File: src/rtl/plic_pkg.sv
// rtl/plic_pkg.sv - register offsets, bit indices and timeout state type for the PLIC register block
package plic_pkg;

  localparam logic [7:0] OFF_SYSCR = 8'h00;
  localparam logic [7:0] OFF_IER   = 8'h04;
  localparam logic [7:0] OFF_ISCR  = 8'h08;
  localparam logic [7:0] OFF_ISR   = 8'h0C;
  localparam logic [7:0] OFF_TMO   = 8'h10;
  localparam logic [7:0] OFF_SSR   = 8'h14;
  localparam logic [7:0] OFF_TMC   = 8'h18;
  localparam logic [7:0] OFF_IPR0  = 8'h20;

  localparam int SYSCR_GEN       = 0;
  localparam int SYSCR_SLVERR_EN = 1;
  localparam int SYSCR_TMO_EN    = 2;

  localparam int SSR_TMO    = 0;
  localparam int SSR_APBERR = 1;

  typedef enum logic [1:0] {
    TMO_IDLE    = 2'd0,
    TMO_COUNT   = 2'd1,
    TMO_EXPIRED = 2'd2
  } tmo_state_e;

  // Number of IPR words needed to hold 8 priority nibbles each
  function automatic int ipr_words(input int num_irq);
    return (num_irq + 7) / 8;
  endfunction

endpackage

File: src/rtl/plic_tmo_ctr.sv
// rtl/plic_tmo_ctr.sv - pending-interrupt timeout FSM, down-counter and expiry pulse
module plic_tmo_ctr
  import plic_pkg::*;
#(
  parameter int TMO_W = 8
) (
  input  logic             clk,
  input  logic             rst_n,
  input  logic             en,
  input  logic             pend,
  input  logic [TMO_W-1:0] reload,
  output logic [TMO_W-1:0] count,
  output logic             expired
);

  tmo_state_e state;

  // Idle tracks the reload value; count runs down while pend is held and fires once at zero
  always_ff @(posedge clk or negedge rst_n) begin
    if (!rst_n) begin
      state   <= TMO_IDLE;
      count   <= '1;
      expired <= 1'b0;
    end else begin
      expired <= 1'b0;
      case (state)
        TMO_IDLE: begin
          count <= reload;
          if (en && pend) begin
            state <= TMO_COUNT;
          end
        end
        TMO_COUNT: begin
          if (!en || !pend) begin
            state <= TMO_IDLE;
            count <= reload;
          end else if (count == '0) begin
            state   <= TMO_EXPIRED;
            expired <= 1'b1;
          end else begin
            count <= count - TMO_W'(1);
          end
        end
        TMO_EXPIRED: begin
          count <= '0;
          if (!en || !pend) begin
            state <= TMO_IDLE;
            count <= reload;
          end
        end
        default: begin
          state <= TMO_IDLE;
          count <= reload;
        end
      endcase
    end
  end

endmodule

File: src/rtl/plic_apb_regs_n.sv
// rtl/plic_apb_regs_n.sv - PLIC APB register file: decode, sticky pending capture, enables, priorities
module plic_apb_regs_n
  import plic_pkg::*;
#(
  parameter int NUM_IRQ = 8,
  parameter int PRIO_W  = 3,
  parameter int TMO_W   = 8
) (
  input  logic                      pclk,
  input  logic                      preset_n,
  input  logic                      psel,
  input  logic                      penable,
  input  logic                      pwrite,
  input  logic [31:0]               paddr,
  input  logic [31:0]               pwdata,
  output logic [31:0]               prdata,
  output logic                      pready,
  output logic                      pslverr,
  input  logic [NUM_IRQ-1:0]        irq_src_i,
  input  logic                      irq_pend_i,
  output logic [NUM_IRQ-1:0]        irq_pend_o,
  output logic [NUM_IRQ*PRIO_W-1:0] prio_o,
  output logic                      tmo_expired_o
);

  localparam int         NUM_IPR = ipr_words(NUM_IRQ);
  localparam logic [7:0] IPR_END = OFF_IPR0 + 8'(4 * NUM_IPR);

  logic [7:0]         off;
  logic [1:0]         ipr_idx;
  logic               acc, wr_stb, rd_stb;
  logic               reg_hit, ipr_hit, err, wr_ok;
  logic [2:0]         syscr;
  logic [NUM_IRQ-1:0] ier, iscr, isr, src_q;
  logic [NUM_IRQ-1:0] isr_set, isr_clr;
  logic [TMO_W-1:0]   tmo, tmc;
  logic [1:0]         ssr, ssr_set, ssr_clr;
  logic [31:0]        rd_val;
  logic [PRIO_W-1:0]  prio_q [NUM_IRQ];
  logic               unused_bits;

  assign off         = paddr[7:0];
  assign ipr_idx     = off[3:2];
  assign unused_bits = ^{paddr[31:8], pwdata};
  assign acc         = psel & penable;
  assign wr_stb      = acc & pwrite;
  assign rd_stb      = acc & ~pwrite;
  assign pready      = 1'b1;

  // Address decode; an unmapped offset or a write to the read-only count is an error
  always_comb begin
    ipr_hit = (off >= OFF_IPR0) && (off < IPR_END) && (off[1:0] == 2'b00);
    case (off)
      OFF_SYSCR, OFF_IER, OFF_ISCR, OFF_ISR,
      OFF_TMO, OFF_SSR, OFF_TMC: reg_hit = 1'b1;
      default:                   reg_hit = 1'b0;
    endcase
    err   = acc & (~(reg_hit | ipr_hit) | (pwrite & (off == OFF_TMC)));
    wr_ok = wr_stb & ~err;
  end

  // Plain read/write control registers
  always_ff @(posedge pclk or negedge preset_n) begin
    if (!preset_n) begin
      syscr <= '0;
      ier   <= '0;
      iscr  <= '0;
      tmo   <= '1;
    end else if (wr_ok) begin
      case (off)
        OFF_SYSCR: syscr <= pwdata[2:0];
        OFF_IER:   ier   <= pwdata[NUM_IRQ-1:0];
        OFF_ISCR:  iscr  <= pwdata[NUM_IRQ-1:0];
        OFF_TMO:   tmo   <= pwdata[TMO_W-1:0];
        default:   ;
      endcase
    end
  end

  // Priority fields: source k lives in nibble k%8 of IPR word k/8
  always_ff @(posedge pclk or negedge preset_n) begin
    if (!preset_n) begin
      for (int k = 0; k < NUM_IRQ; k++) begin
        prio_q[k] <= '0;
      end
    end else if (wr_ok && ipr_hit) begin
      for (int k = 0; k < NUM_IRQ; k++) begin
        if (int'(ipr_idx) == k / 8) begin
          prio_q[k] <= pwdata[4*(k%8) +: PRIO_W];
        end
      end
    end
  end

  // Set terms for pending and status; a same-cycle set overrides the W1C clear
  always_comb begin
    isr_set = (iscr & irq_src_i & ~src_q) | (~iscr & irq_src_i);
    isr_clr = (wr_ok && off == OFF_ISR) ? pwdata[NUM_IRQ-1:0] : '0;
    ssr_set = '0;
    ssr_set[SSR_TMO]    = tmo_expired_o;
    ssr_set[SSR_APBERR] = err;
    ssr_clr = (wr_ok && off == OFF_SSR) ? pwdata[1:0] : '0;
  end

  // Sticky pending bits, source history for edge detection, and status bits
  always_ff @(posedge pclk or negedge preset_n) begin
    if (!preset_n) begin
      isr   <= '0;
      src_q <= '0;
      ssr   <= '0;
    end else begin
      isr   <= (isr & ~isr_clr) | isr_set;
      src_q <= irq_src_i;
      ssr   <= (ssr & ~ssr_clr) | ssr_set;
    end
  end

  // Read mux; data is driven only during a valid read strobe
  always_comb begin
    rd_val = '0;
    case (off)
      OFF_SYSCR: rd_val[2:0]         = syscr;
      OFF_IER:   rd_val[NUM_IRQ-1:0] = ier;
      OFF_ISCR:  rd_val[NUM_IRQ-1:0] = iscr;
      OFF_ISR:   rd_val[NUM_IRQ-1:0] = isr;
      OFF_TMO:   rd_val[TMO_W-1:0]   = tmo;
      OFF_SSR:   rd_val[1:0]         = ssr;
      OFF_TMC:   rd_val[TMO_W-1:0]   = tmc;
      default: begin
        if (ipr_hit) begin
          for (int k = 0; k < NUM_IRQ; k++) begin
            if (int'(ipr_idx) == k / 8) begin
              rd_val[4*(k%8) +: PRIO_W] = prio_q[k];
            end
          end
        end
      end
    endcase
    prdata  = (rd_stb && !err) ? rd_val : '0;
    pslverr = err & syscr[SYSCR_SLVERR_EN];
  end

  // Downstream arbiter view: enabled pending sources and flattened priorities
  always_comb begin
    irq_pend_o = syscr[SYSCR_GEN] ? (isr & ier) : '0;
    prio_o     = '0;
    for (int k = 0; k < NUM_IRQ; k++) begin
      prio_o[k*PRIO_W +: PRIO_W] = prio_q[k];
    end
  end

  plic_tmo_ctr #(
    .TMO_W (TMO_W)
  ) u_tmo (
    .clk     (pclk),
    .rst_n   (preset_n),
    .en      (syscr[SYSCR_TMO_EN]),
    .pend    (irq_pend_i),
    .reload  (tmo),
    .count   (tmc),
    .expired (tmo_expired_o)
  );

endmodule

File: config.mk
export PLATFORM = asap7
export DESIGN_NAME = plic_apb_regs_n
export DESIGN_NICKNAME = d
export VERILOG_FILES = /design/src/rtl/plic_pkg.sv /design/src/rtl/plic_tmo_ctr.sv /design/src/rtl/plic_apb_regs_n.sv
export SDC_FILE = /design/constraint.sdc
export NUM_CORES = 1
export LEC_CHECK = 0
export BUFFER_PORTS_ARGS = -buffer_cell BUFx2_ASAP7_75t_R
export CELL_PAD_IN_SITES_DETAIL_PLACEMENT = 0
export CELL_PAD_IN_SITES_GLOBAL_PLACEMENT = 1
export CORE_MARGIN = 1.2
export CORE_UTILIZATION = 45
export CORNER = WC
export DETAILED_ROUTE_END_ITERATION = 8
export HOLD_SLACK_MARGIN = 3.0
export PLACE_DENSITY_LB_ADDON = 0.1
export SETUP_SLACK_MARGIN = 50.0
export SYNTH_ARGS = -nofsm -noshare
export SYNTH_HDL_FRONTEND = slang
export SYNTH_SLANG_ARGS = --single-unit
File: constraint.sdc
# times in ps, capacitances in fF
create_clock -name pclk -period 777 [get_ports pclk]
set_input_delay 116.55 -clock pclk [delete_from_list [all_inputs] [get_ports pclk]]
set_output_delay 116.55 -clock pclk [all_outputs]
set_load 0.5 [all_outputs]
==> qor.yml, run 1 <==
clock_tree:
  cts_resized: 0
  cts_tree: "done"
  root_buffer: "BUFx4"
  cts.htree.levels: 3
  ctsHoldBuffers: 0
  postCtsSetupRepairBufs: 0
  clk_pin_slew_ps: 37
  cts_buffers: 9
  cts_buffer_depth: 2
  clkLatencyLatePin_ps: 94
  clock_sinks: 80
sta:
  slew_headroom: 0.201
  setup_viol: 0
  worst_slew_pin_slew_ps: 256
  finalCritPeriodShare: 0.839
  period_needed_ps: 652
  fin_ws_ps: 125
  finClkSkew_ps: 5.70
  rsz0062_at_grt: "false"
  slew_violations: 0
  tns_ps: 0
  hold_violations: 0
  max_freq_mhz: 1530
synthesis:
  synth-seq-cells: 80
  syn_avg_cell_area_um2: 0.148
  ys_seq_area_frac: 0.473
  synthesis.area_um2: 64.1
  ys.flop_type: "DFFASRHQNx1"
  ys.warnings.count: 1
  synthArstFlopShare: 1.00
  synth_area_leaders: "DFFASRHQNx1 (47%), NOR2x1 (5.9%), OA21x2 (5.6%)"
  ys_types: 34
  synth_cells: 432
  synth_top_area_frac: 0.473
  synth_area_leader_cell: "DFFASRHQNx1"
route:
  post-route-drc-count: 0
  drtIter0Drc: 109
  ant_nets: 0
  vias_per_cell: 6.74
  dr.pass1.iters: 3
  routed_wl_mm: 1.44
  num_vias: 4717
  post_drt_wl_per_cell_um: 2.06
floorplan:
  die_w_um: 14.3
  die_y_um: 14.3
  io_pins: 145
  dieArea_um2: 205
  rows: 43
  coreArea_um2: 138
  start_util: 0.465
finish:
  multiInputGateArea_um2: 28.1
  drive_gt1_frac: 0.362
  n_antenna_cell: 0
  nFillCells: 790
  nNetsFinal: 687
  ff_latch_area_um2: 30.3
  syn2layout_area_growth_pct: 20.2
run_status:
  status: "finished clean"
critical_path:
  reg2reg_slack_ps: 367
  cp-end-kind: "output port"
  crit_fanout: 18
  startpoint_type: "input pin"
  critical_path_class: "input pin to output port"
  required_ps: 660
  worstPathArrival_ps: 536
pwr:
  p_leak_nw: 883
  vdd_drop_max_mv: 0.836
  cellPowerDensity_nw_per_um2: 2240
global_routing:
  grt_pass1_vias: 4288
  grt.overflow.total: 0
  track_usage: 0.0861
  grt_pass1_wl_mm: 2.25
  grt_max_degree: 62
job:
  cap_viol_max_count: 0
place:
  place.detailed.hpwl_mm: 1.04
  io_buffers: 107
  place_ws_ps: 131
  place_congestion: 0.550
hold_path:
  worstHoldPathType: "input pin to register"
-- cell type report --
class | count | share of cell area
Tie cell | 87 | 0.0494
Tap cell | 86 | 0.0326
Clock inverter | 1 | 0.000947
Clock buffer | 15 | 0.0237
Timing Repair Buffer | 112 | 0.107
Inverter | 49 | 0.0278
Sequential cell | 80 | 0.394
Multi-Input combinational cell | 270 | 0.365
-- path summary, 6_finish.rpt --
kind,start,end,depth (start not counted)
worst min-delay path,irq_src_i[3],src_q[3]$_DFF_PN0_,1
worst min register to register,isr[6]$_DFF_PN0_,isr[6]$_DFF_PN0_,1
min in group asynchronous,preset_n,u_tmo.state[1]$_DFFE_PN0P_,1
worst max register to register,u_tmo.count[0]$_DFFE_PN1P_,u_tmo.count[3]$_DFFE_PN1P_,5
max in group asynchronous,preset_n,isr[1]$_DFF_PN0_,2
worst max-delay path,paddr[3],prdata[10],7
-- sequential cells by signal, summed over array words and instances (netlist names) --
signal / cells
ssr: 2
ier: 8
syscr: 3
src_q: 8
u_tmo.state: 2
tmo: 8
u_tmo.count: 8
iscr: 8
prio_o: 24
isr: 8
u_tmo.expired: 1
-- stage by stage --
stage | instances | hold WS, ps | area (µm²) | power, mW | utilization
floorplan | 517 | 73.7 | 67.8 | 0.0998 | -
global route | 700 | 12.2 | 77.0 | 0.178 | 0.558
finish | 700 | 21.9 | 77.0 | 0.172 | 0.558
global placement | 684 | 89.1 | 75.1 | 0.108 | 0.545
CTS | 700 | 19.0 | 77.0 | 0.173 | 0.558
detailed placement | 684 | 89.2 | 75.1 | 0.109 | 0.545
-- layout by cell type, fill, tap and decap left out, drive strengths merged, types with 3 or more instances in the layout --
| master | netlist | routed |
|---|---|---|
| AND2 | 4 | 4 |
| AND3 | 16 | 16 |
| AND4 | 6 | 6 |
| AO21 | 25 | 25 |
| AOI21 | 12 | 12 |
| BUF | 31 | 127 |
| DFFASRHQN | 80 | 80 |
| INV | 49 | 50 |
| NAND2 | 31 | 31 |
| NOR2 | 54 | 54 |
| OA21 | 35 | 35 |
| OA211 | 4 | 4 |
| OA22 | 20 | 20 |
| OA222 | 3 | 3 |
| OAI21 | 13 | 13 |
| OR2 | 10 | 10 |
| OR3 | 18 | 18 |
| OR4 | 6 | 6 |
| OR5 | 4 | 4 |
| TIEHI | 1 | 81 |
| TIELO | 1 | 6 |
| XOR2 | 3 | 3 |
-- where the power goes --
| part | total (mW) | leakage (nW) | internal (mW) | switching (mW) |
|---|---|---|---|---|
| clock | 0.0659 | 32.9 | 0.0338 | 0.0321 |
| combinational | 0.0197 | 615 | 0.00831 | 0.0108 |
| sequential | 0.0866 | 235 | 0.0836 | 0.00278 |
-- kinds of logic (layout without fill, tap and decap cells) --
| kind of cell | after synthesis | after routing | share of synthesized area |
|---|---|---|---|
| DFF | 80 | 80 | 0.473 |
| xor gates and xnor gates | 4 | 4 | 0.0100 |
| buffers and inverters | 80 | 177 | 0.0869 |
| and+or+nand+nor | 150 | 150 | 0.222 |
| AOI/OAI and AO/OA | 116 | 116 | 0.206 |
| other | 2 | 87 | 0.00136 |
-- Yosys cell counts (2+ instances only) --
cell type	number
XOR2x2	3
AOI21x1	12
AND3x1	16
NOR2x2	11
OR4x1	4
OA222x2	3
AND4x1	6
AND2x2	4
OR3x1	18
BUFx2	15
AO21x1	25
OA22x2	20
DFFASRHQNx1	80
BUFx3	8
OR4x2	2
OA21x2	35
OR5x1	4
OAI21x1	13
BUFx6f	4
BUFx12f	4
OA211x2	4
NAND2x1	31
OR2x2	9
INVx1	49
NOR2x1	43
-- metal layers --
layer	vias to the layer above	wire [µm]	global-route usage
M1	1710	-	-
M2	2615	575	0.201
M3	308	653	0.158
M4	84	128	0.0254
M5	0	82	0.0409
M6	0	0	0
M7	-	0	0
-- worst max-delay path, stage by stage --
cell	delay [ps]
BUFx2	37
OR4x1	71
OR5x1	84
OR3x1	49
BUFx2	93
NOR2x1	30
BUFx2	36
(Power assumes the default switching activity.)
==> run 2, diff against run 1 <==
--- a/config.mk
+++ b/config.mk
@@ -5,11 +5,12 @@
 export SDC_FILE = /design/constraint.sdc
 export NUM_CORES = 1
 export LEC_CHECK = 0
+export ABC_AREA = 1
 export BUFFER_PORTS_ARGS = -buffer_cell BUFx2_ASAP7_75t_R
 export CELL_PAD_IN_SITES_DETAIL_PLACEMENT = 0
 export CELL_PAD_IN_SITES_GLOBAL_PLACEMENT = 1
 export CORE_MARGIN = 1.2
-export CORE_UTILIZATION = 45
+export CORE_UTILIZATION = 42
 export CORNER = WC
 export DETAILED_ROUTE_END_ITERATION = 8
 export HOLD_SLACK_MARGIN = 3.0
==> constraint.sdc (replaced) <==
# times in ps, capacitances in fF
create_clock -name pclk -period 660 [get_ports pclk]
set_input_delay 99 -clock pclk [delete_from_list [all_inputs] [get_ports pclk]]
set_output_delay 99 -clock pclk [all_outputs]
set_load 0.5 [all_outputs]
==> qor.yml, run 2 <==
sta:
  rsz0062_at_grt: "false"
  period_needed_ps: 551
  max_freq_mhz: 1820
  setup_viol: 0
  fin_ws_ps: 109
  finalCritPeriodShare: 0.835
  slew_headroom: 0.243
  finClkSkew_ps: 5.41
  tns_ps: 0
  hold_violations: 0
  worst_slew_pin_slew_ps: 242
  slew_violations: 0
critical_path:
  startpoint_type: "input pin"
  worstPathArrival_ps: 452
  required_ps: 561
  cp-end-kind: "output port"
  crit_fanout: 9
  critical_path_class: "input pin to output port"
clock_tree:
  cts_buffers: 9
  cts.htree.levels: 3
  cts_tree: "done"
  clkLatencyLatePin_ps: 94
  clk_pin_slew_ps: 37
  clock_sinks: 80
  cts_buffer_depth: 2
  root_buffer: "BUFx4"
  cts_resized: 0
place:
  place_congestion: 0.558
  place.detailed.hpwl_mm: 1.22
  io_buffers: 107
  place_ws_ps: 104
global_routing:
  grtUsagem2: 0.204
  use_m3: 0.171
  track_usage: 0.0884
  use_m4: 0.0222
  busiest_layer: "M2"
  grt_pass1_vias: 4670
  grt.overflow.total: 0
  grt_max_degree: 59
  grt_pass1_wl_mm: 2.51
route:
  post-route-drc-count: 0
  dr.pass1.iters: 4
  drtIter0Drc: 83
  vias_per_cell: 6.34
  post_drt_wl_per_cell_um: 2.01
  routed_wl_mm: 1.58
  ant_nets: 0
  num_vias: 5001
floorplan:
  die_y_um: 15.0
  coreArea_um2: 156
  start_util: 0.429
  io_pins: 145
  rows: 46
  dieArea_um2: 225
  die_w_um: 15.0
finish:
  final_common_cell: "BUFx2"
  nNetsFinal: 770
  nFillCells: 894
  mostFrequentLayoutCells: "BUFx2 (126), INVx1 (99), TIEHIx1 (81), DFFASRHQNx1 (80), OAI21x1 (75)"
  drive_gt1_frac: 0.268
  largest_register_ffs: 24
  syn2layout_area_growth_pct: 23.0
  n_antenna_cell: 0
synthesis:
  ys.warnings.count: 1
  synth_cells: 491
  syn_avg_cell_area_um2: 0.136
  synthArstFlopShare: 1.00
  ys.flop_type: "DFFASRHQNx1"
  synth-seq-cells: 80
  ys_seq_area_frac: 0.454
  ys_types: 35
  synth_area_leaders: "DFFASRHQNx1 (45%), OAI21x1 (13%), INVx1 (6.5%)"
  synthesis.area_um2: 66.7
  synth_common_cells: "INVx1 (99), DFFASRHQNx1 (80), OAI21x1 (75)"
  synth_area_leader_cell: "DFFASRHQNx1"
  synth_top_area_frac: 0.454
  yosysMostFrequentCell: "INVx1"
hold_path:
  worstHoldPathType: "input pin to register"
pwr:
  p_total_uw: 174
  p_leak_nw: 922
  vdd_drop_max_mv: 1.10
  cellPowerDensity_nw_per_um2: 2120
job:
  cap_viol_max_count: 0
run_status:
  status: "finished clean"
-- run 2: changes by cell type in the layout (fill, tap and decap cells not counted), sizes merged, moves of 9 or more --
cell,before,now
AND2,4,16
AND3,16,38
BUF,127,140
INV,50,105
NOR2,54,42
OA21,35,9
OA22,20,1
OAI21,13,75
OR2,10,1
OR3,18,4
-- run 2: final cells by class --
class	count	area [µm²]	area share
flip-flops and latches	80	30.3	0.369
multi-input cells	285	29.8	0.363
repair buffers	126	9.23	0.112
inverters	103	4.56	0.0556
tie cells	87	3.81	0.0463
well taps	92	2.68	0.0327
clock buffers	14	1.59	0.0194
clock inverters	2	0.146	0.00178
-- run 2: metal layers --
metal / vias up / part of all wire / wire (µm)
M1: 1890 / - / -
M2: 2737 / 0.40 / 632
M3: 283 / 0.47 / 742
M4: 91 / 0.071 / 112
M5: 0 / 0.061 / 96
M6: 0 / 0 / 0
M7: - / 0 / 0
-- run 2: what timing repair did --
| action | 4_1_cts | 5_1_grt |
|---|---|---|
| hold buffers | 8 | 0 |
| hold endpoints to repair | 8 | 0 |
| setup buffers | 0 | 0 |
-- run 2: path summary, 6_finish.rpt --
kind	start	endpoint	slack (ps)	cells after the start
worst min-delay path	irq_src_i[4]	src_q[4]$_DFF_PN0_	30	2
min in group asynchronous	preset_n	u_tmo.state[0]$_DFFE_PN0P_	45	1
worst max register to register	u_tmo.count[1]$_DFFE_PN1P_	u_tmo.state[1]$_DFFE_PN0P_	223	7
worst max-delay path	paddr[6]	prdata[1]	109	10
max in group asynchronous	preset_n	prio_o[6]$_DFFE_PN0P_	431	2
worst min register to register	u_tmo.expired$_DFF_PN0_	ssr[0]$_DFF_PN0_	83	1
-- run 2: power by group --
group / internal [mW] / leakage [nW] / total [mW] / switching, mW
registers: 0.0806 / 193 / 0.0817 / 0.000937
clock network: 0.0344 / 28.8 / 0.0721 / 0.0377
logic: 0.00683 / 700 / 0.0200 / 0.0125
-- run 2: through the flow --
step	area [µm²]	hold slack (ps)	cells	util
4_1_cts	82.1	27.1	789	0.528
3_3_place_gp	79.8	85.8	765	0.513
6_report	82.1	29.6	789	0.528
5_1_grt	82.1	22.5	789	0.528
2_1_floorplan	70.5	56.2	576	-
3_5_place_dp	79.8	87.7	765	0.513
-- run 2: cell families (layout without fill, tap and decap cells) --
group,after synthesis,in the layout,synth area share
AO/OA/AOI/OAI,140,140,0.238
XOR/XNOR,4,4,0.00961
buffers and inverters,124,245,0.0983
flip-flops,80,80,0.454
other,2,87,0.00131
AND/OR/NAND/NOR,141,141,0.199
-- run 2: critical path, cell delays in order --
cell and delay [ps]:
BUFx2 26, NOR2x2 26, AND2x4 45, NAND2x2 43, INVx1 59, NAND2x1 36
OAI21x1 27, AOI221x1 32, AOI21x1 23, BUFx2 32
==> run 3, diff against run 2 <==
==> constraint.sdc (replaced) <==
# times in ps, capacitances in fF
create_clock -name pclk -period 510 [get_ports pclk]
set_input_delay 76.5 -clock pclk [delete_from_list [all_inputs] [get_ports pclk]]
set_output_delay 76.5 -clock pclk [all_outputs]
set_load 0.5 [all_outputs]
==> qor.yml, run 3 (synthesis results as in run 2) <==
run_status:
  status: "finished clean"
sta:
  max_freq_mhz: 2210
  slew_headroom: 0.305
  rsz0062_at_grt: "true"
  hold_slack_ps: 9.97
  period_needed_ps: 453
  slew_violations: 0
  setup_viol: 0
  worst_slew_pin_slew_ps: 222
  hold_violations: 0
  finClkSkew_ps: 6.91
  finalCritPeriodShare: 0.889
  tns_ps: 0
place:
  io_buffers: 107
  place.detailed.hpwl_mm: 1.24
  place_congestion: 0.566
route:
  wl_m2_um: 621
  routed_wl_mm: 1.61
  post_drt_wl_per_cell_um: 1.94
  dr.pass1.iters: 4
  vias_per_cell: 6.28
  post-route-drc-count: 0
  wl_m4_um: 131
  ant_nets: 0
  num_vias: 5220
  wl_m3_um: 774
  drtIter0Drc: 128
clock_tree:
  cts_tree: "done"
  cts_buffers: 9
  clock_sinks: 80
  cts_buffer_depth: 2
  cts.htree.levels: 3
  clk_pin_slew_ps: 35
  root_buffer: "BUFx4"
  clkLatencyLatePin_ps: 95
floorplan:
  die_y_um: 15.0
  coreArea_um2: 156
  rows: 46
  die_w_um: 15.0
  io_pins: 145
  start_util: 0.429
  dieArea_um2: 225
pwr:
  p_leak_nw: 1030
  cellPowerDensity_nw_per_um2: 2640
  vdd_drop_max_mv: 1.29
critical_path:
  cp-end-kind: "output port"
  slowest_stage: "AO21x1"
  crit_fanout: 4
  cp-startpoint: "paddr[2]"
  reg2reg_slack_ps: 68
  crit_path_max_incr_delay_ps: 45
  rr_worst_depth: 7
  path_cells: "BUFx2 > NOR2x1 > AND2x4 > NAND2x2 > NAND2x1 > NOR2x1 > AO21x1 > BUFx3 > AOI21x1 > BUFx3"
  r2r_start: "u_tmo.count[1]$_DFFE_PN1P_"
  worstPathArrival_ps: 377
  cp-endpoint: "prdata[1]"
  startpoint_type: "input pin"
  worstReg2RegEnd: "u_tmo.state[1]$_DFFE_PN0P_"
  critical_path_class: "input pin to output port"
  required_ps: 434
global_routing:
  grt_max_degree: 55
  grt_pass1_wl_mm: 2.48
  grt.overflow.total: 0
  grt_pass1_vias: 4732
  track_usage: 0.0875
finish:
  largest_register_ffs: 24
  n_antenna_cell: 0
  nNetsFinal: 812
  mostFrequentLayoutCells: "BUFx2 (148), INVx1 (92), TIEHIx1 (81), DFFASRHQNx1 (80), OAI21x1 (75)"
  final_common_cell: "BUFx2"
  drive_gt1_frac: 0.325
  syn2layout_area_growth_pct: 29.8
job:
  cap_viol_max_count: 0
hold_path:
  worstHoldPathType: "input pin to register"
-- run 3: cell type report --
class	instances	area (µm²)
inverter	103	4.69
sequential	80	30.3
tap	92	2.68
timing repair buffer	168	13.2
fill	913	69.0
tie	87	3.81
clock inverter	2	0.146
clock buffer	14	1.59
multi-input combinational	285	30.2
-- run 3: per-layer routing --
layer	part of all wire	up-vias	GRT usage
M7	0	-	0
M6	0	0	0
M5	0.052	2	0.0309
M4	0.081	92	0.0279
M3	0.48	311	0.176
M2	0.39	2840	0.192
M1	-	1975	-
-- run 3: through the flow --
| stage | worst slack, ps | util | instance area (µm²) | cells | power (mW) |
|---|---|---|---|---|---|
| after CTS | 41.3 | 0.540 | 84.0 | 804 | 0.228 |
| after floorplan | 56.0 | - | 70.5 | 576 | 0.122 |
| after global placement | 13.3 | 0.519 | 80.7 | 775 | 0.134 |
| after detailed placement | 10.7 | 0.519 | 80.7 | 775 | 0.134 |
| final | 56.6 | 0.557 | 86.6 | 831 | 0.229 |
| after global routing | 46.0 | 0.557 | 86.6 | 831 | 0.237 |
-- run 3: critical path, delay by kind of cell --
family | cells | cell delay, ps
and+or+nand+nor | 5 | 124
AOI/OAI and AO/OA | 2 | 69
buffers and inverters | 3 | 104
-- run 3: worst min-delay path by stage --
stage / end / start / cells after the start
after global routing: prio_o[22]$_DFFE_PN0P_ / pwdata[29] / 2
after detailed placement: ssr[0]$_DFF_PN0_ / u_tmo.expired$_DFF_PN0_ / 1
after CTS: src_q[3]$_DFF_PN0_ / irq_src_i[3] / 2
final: prio_o[22]$_DFFE_PN0P_ / pwdata[29] / 2
after global placement: ssr[0]$_DFF_PN0_ / u_tmo.expired$_DFF_PN0_ / 1
after floorplan: tmo[0]$_DFFE_PN1P_ / preset_n / 0
-- run 3: report_power, final --
group | internal [mW] | switching (mW)
Sequential | 0.104 | 0.00119
Clock | 0.0445 | 0.0487
Combinational | 0.0119 | 0.0172
-- run 3: timing repair --
action | CTS | global route
pin swaps | 5 | 12
hold buffers | 8 | 20
endpoints found under the hold margin | 16 | 20
endpoints found under the setup margin | 9 | 27
setup buffers | 5 | 7
gates resized for setup | 19 | 17
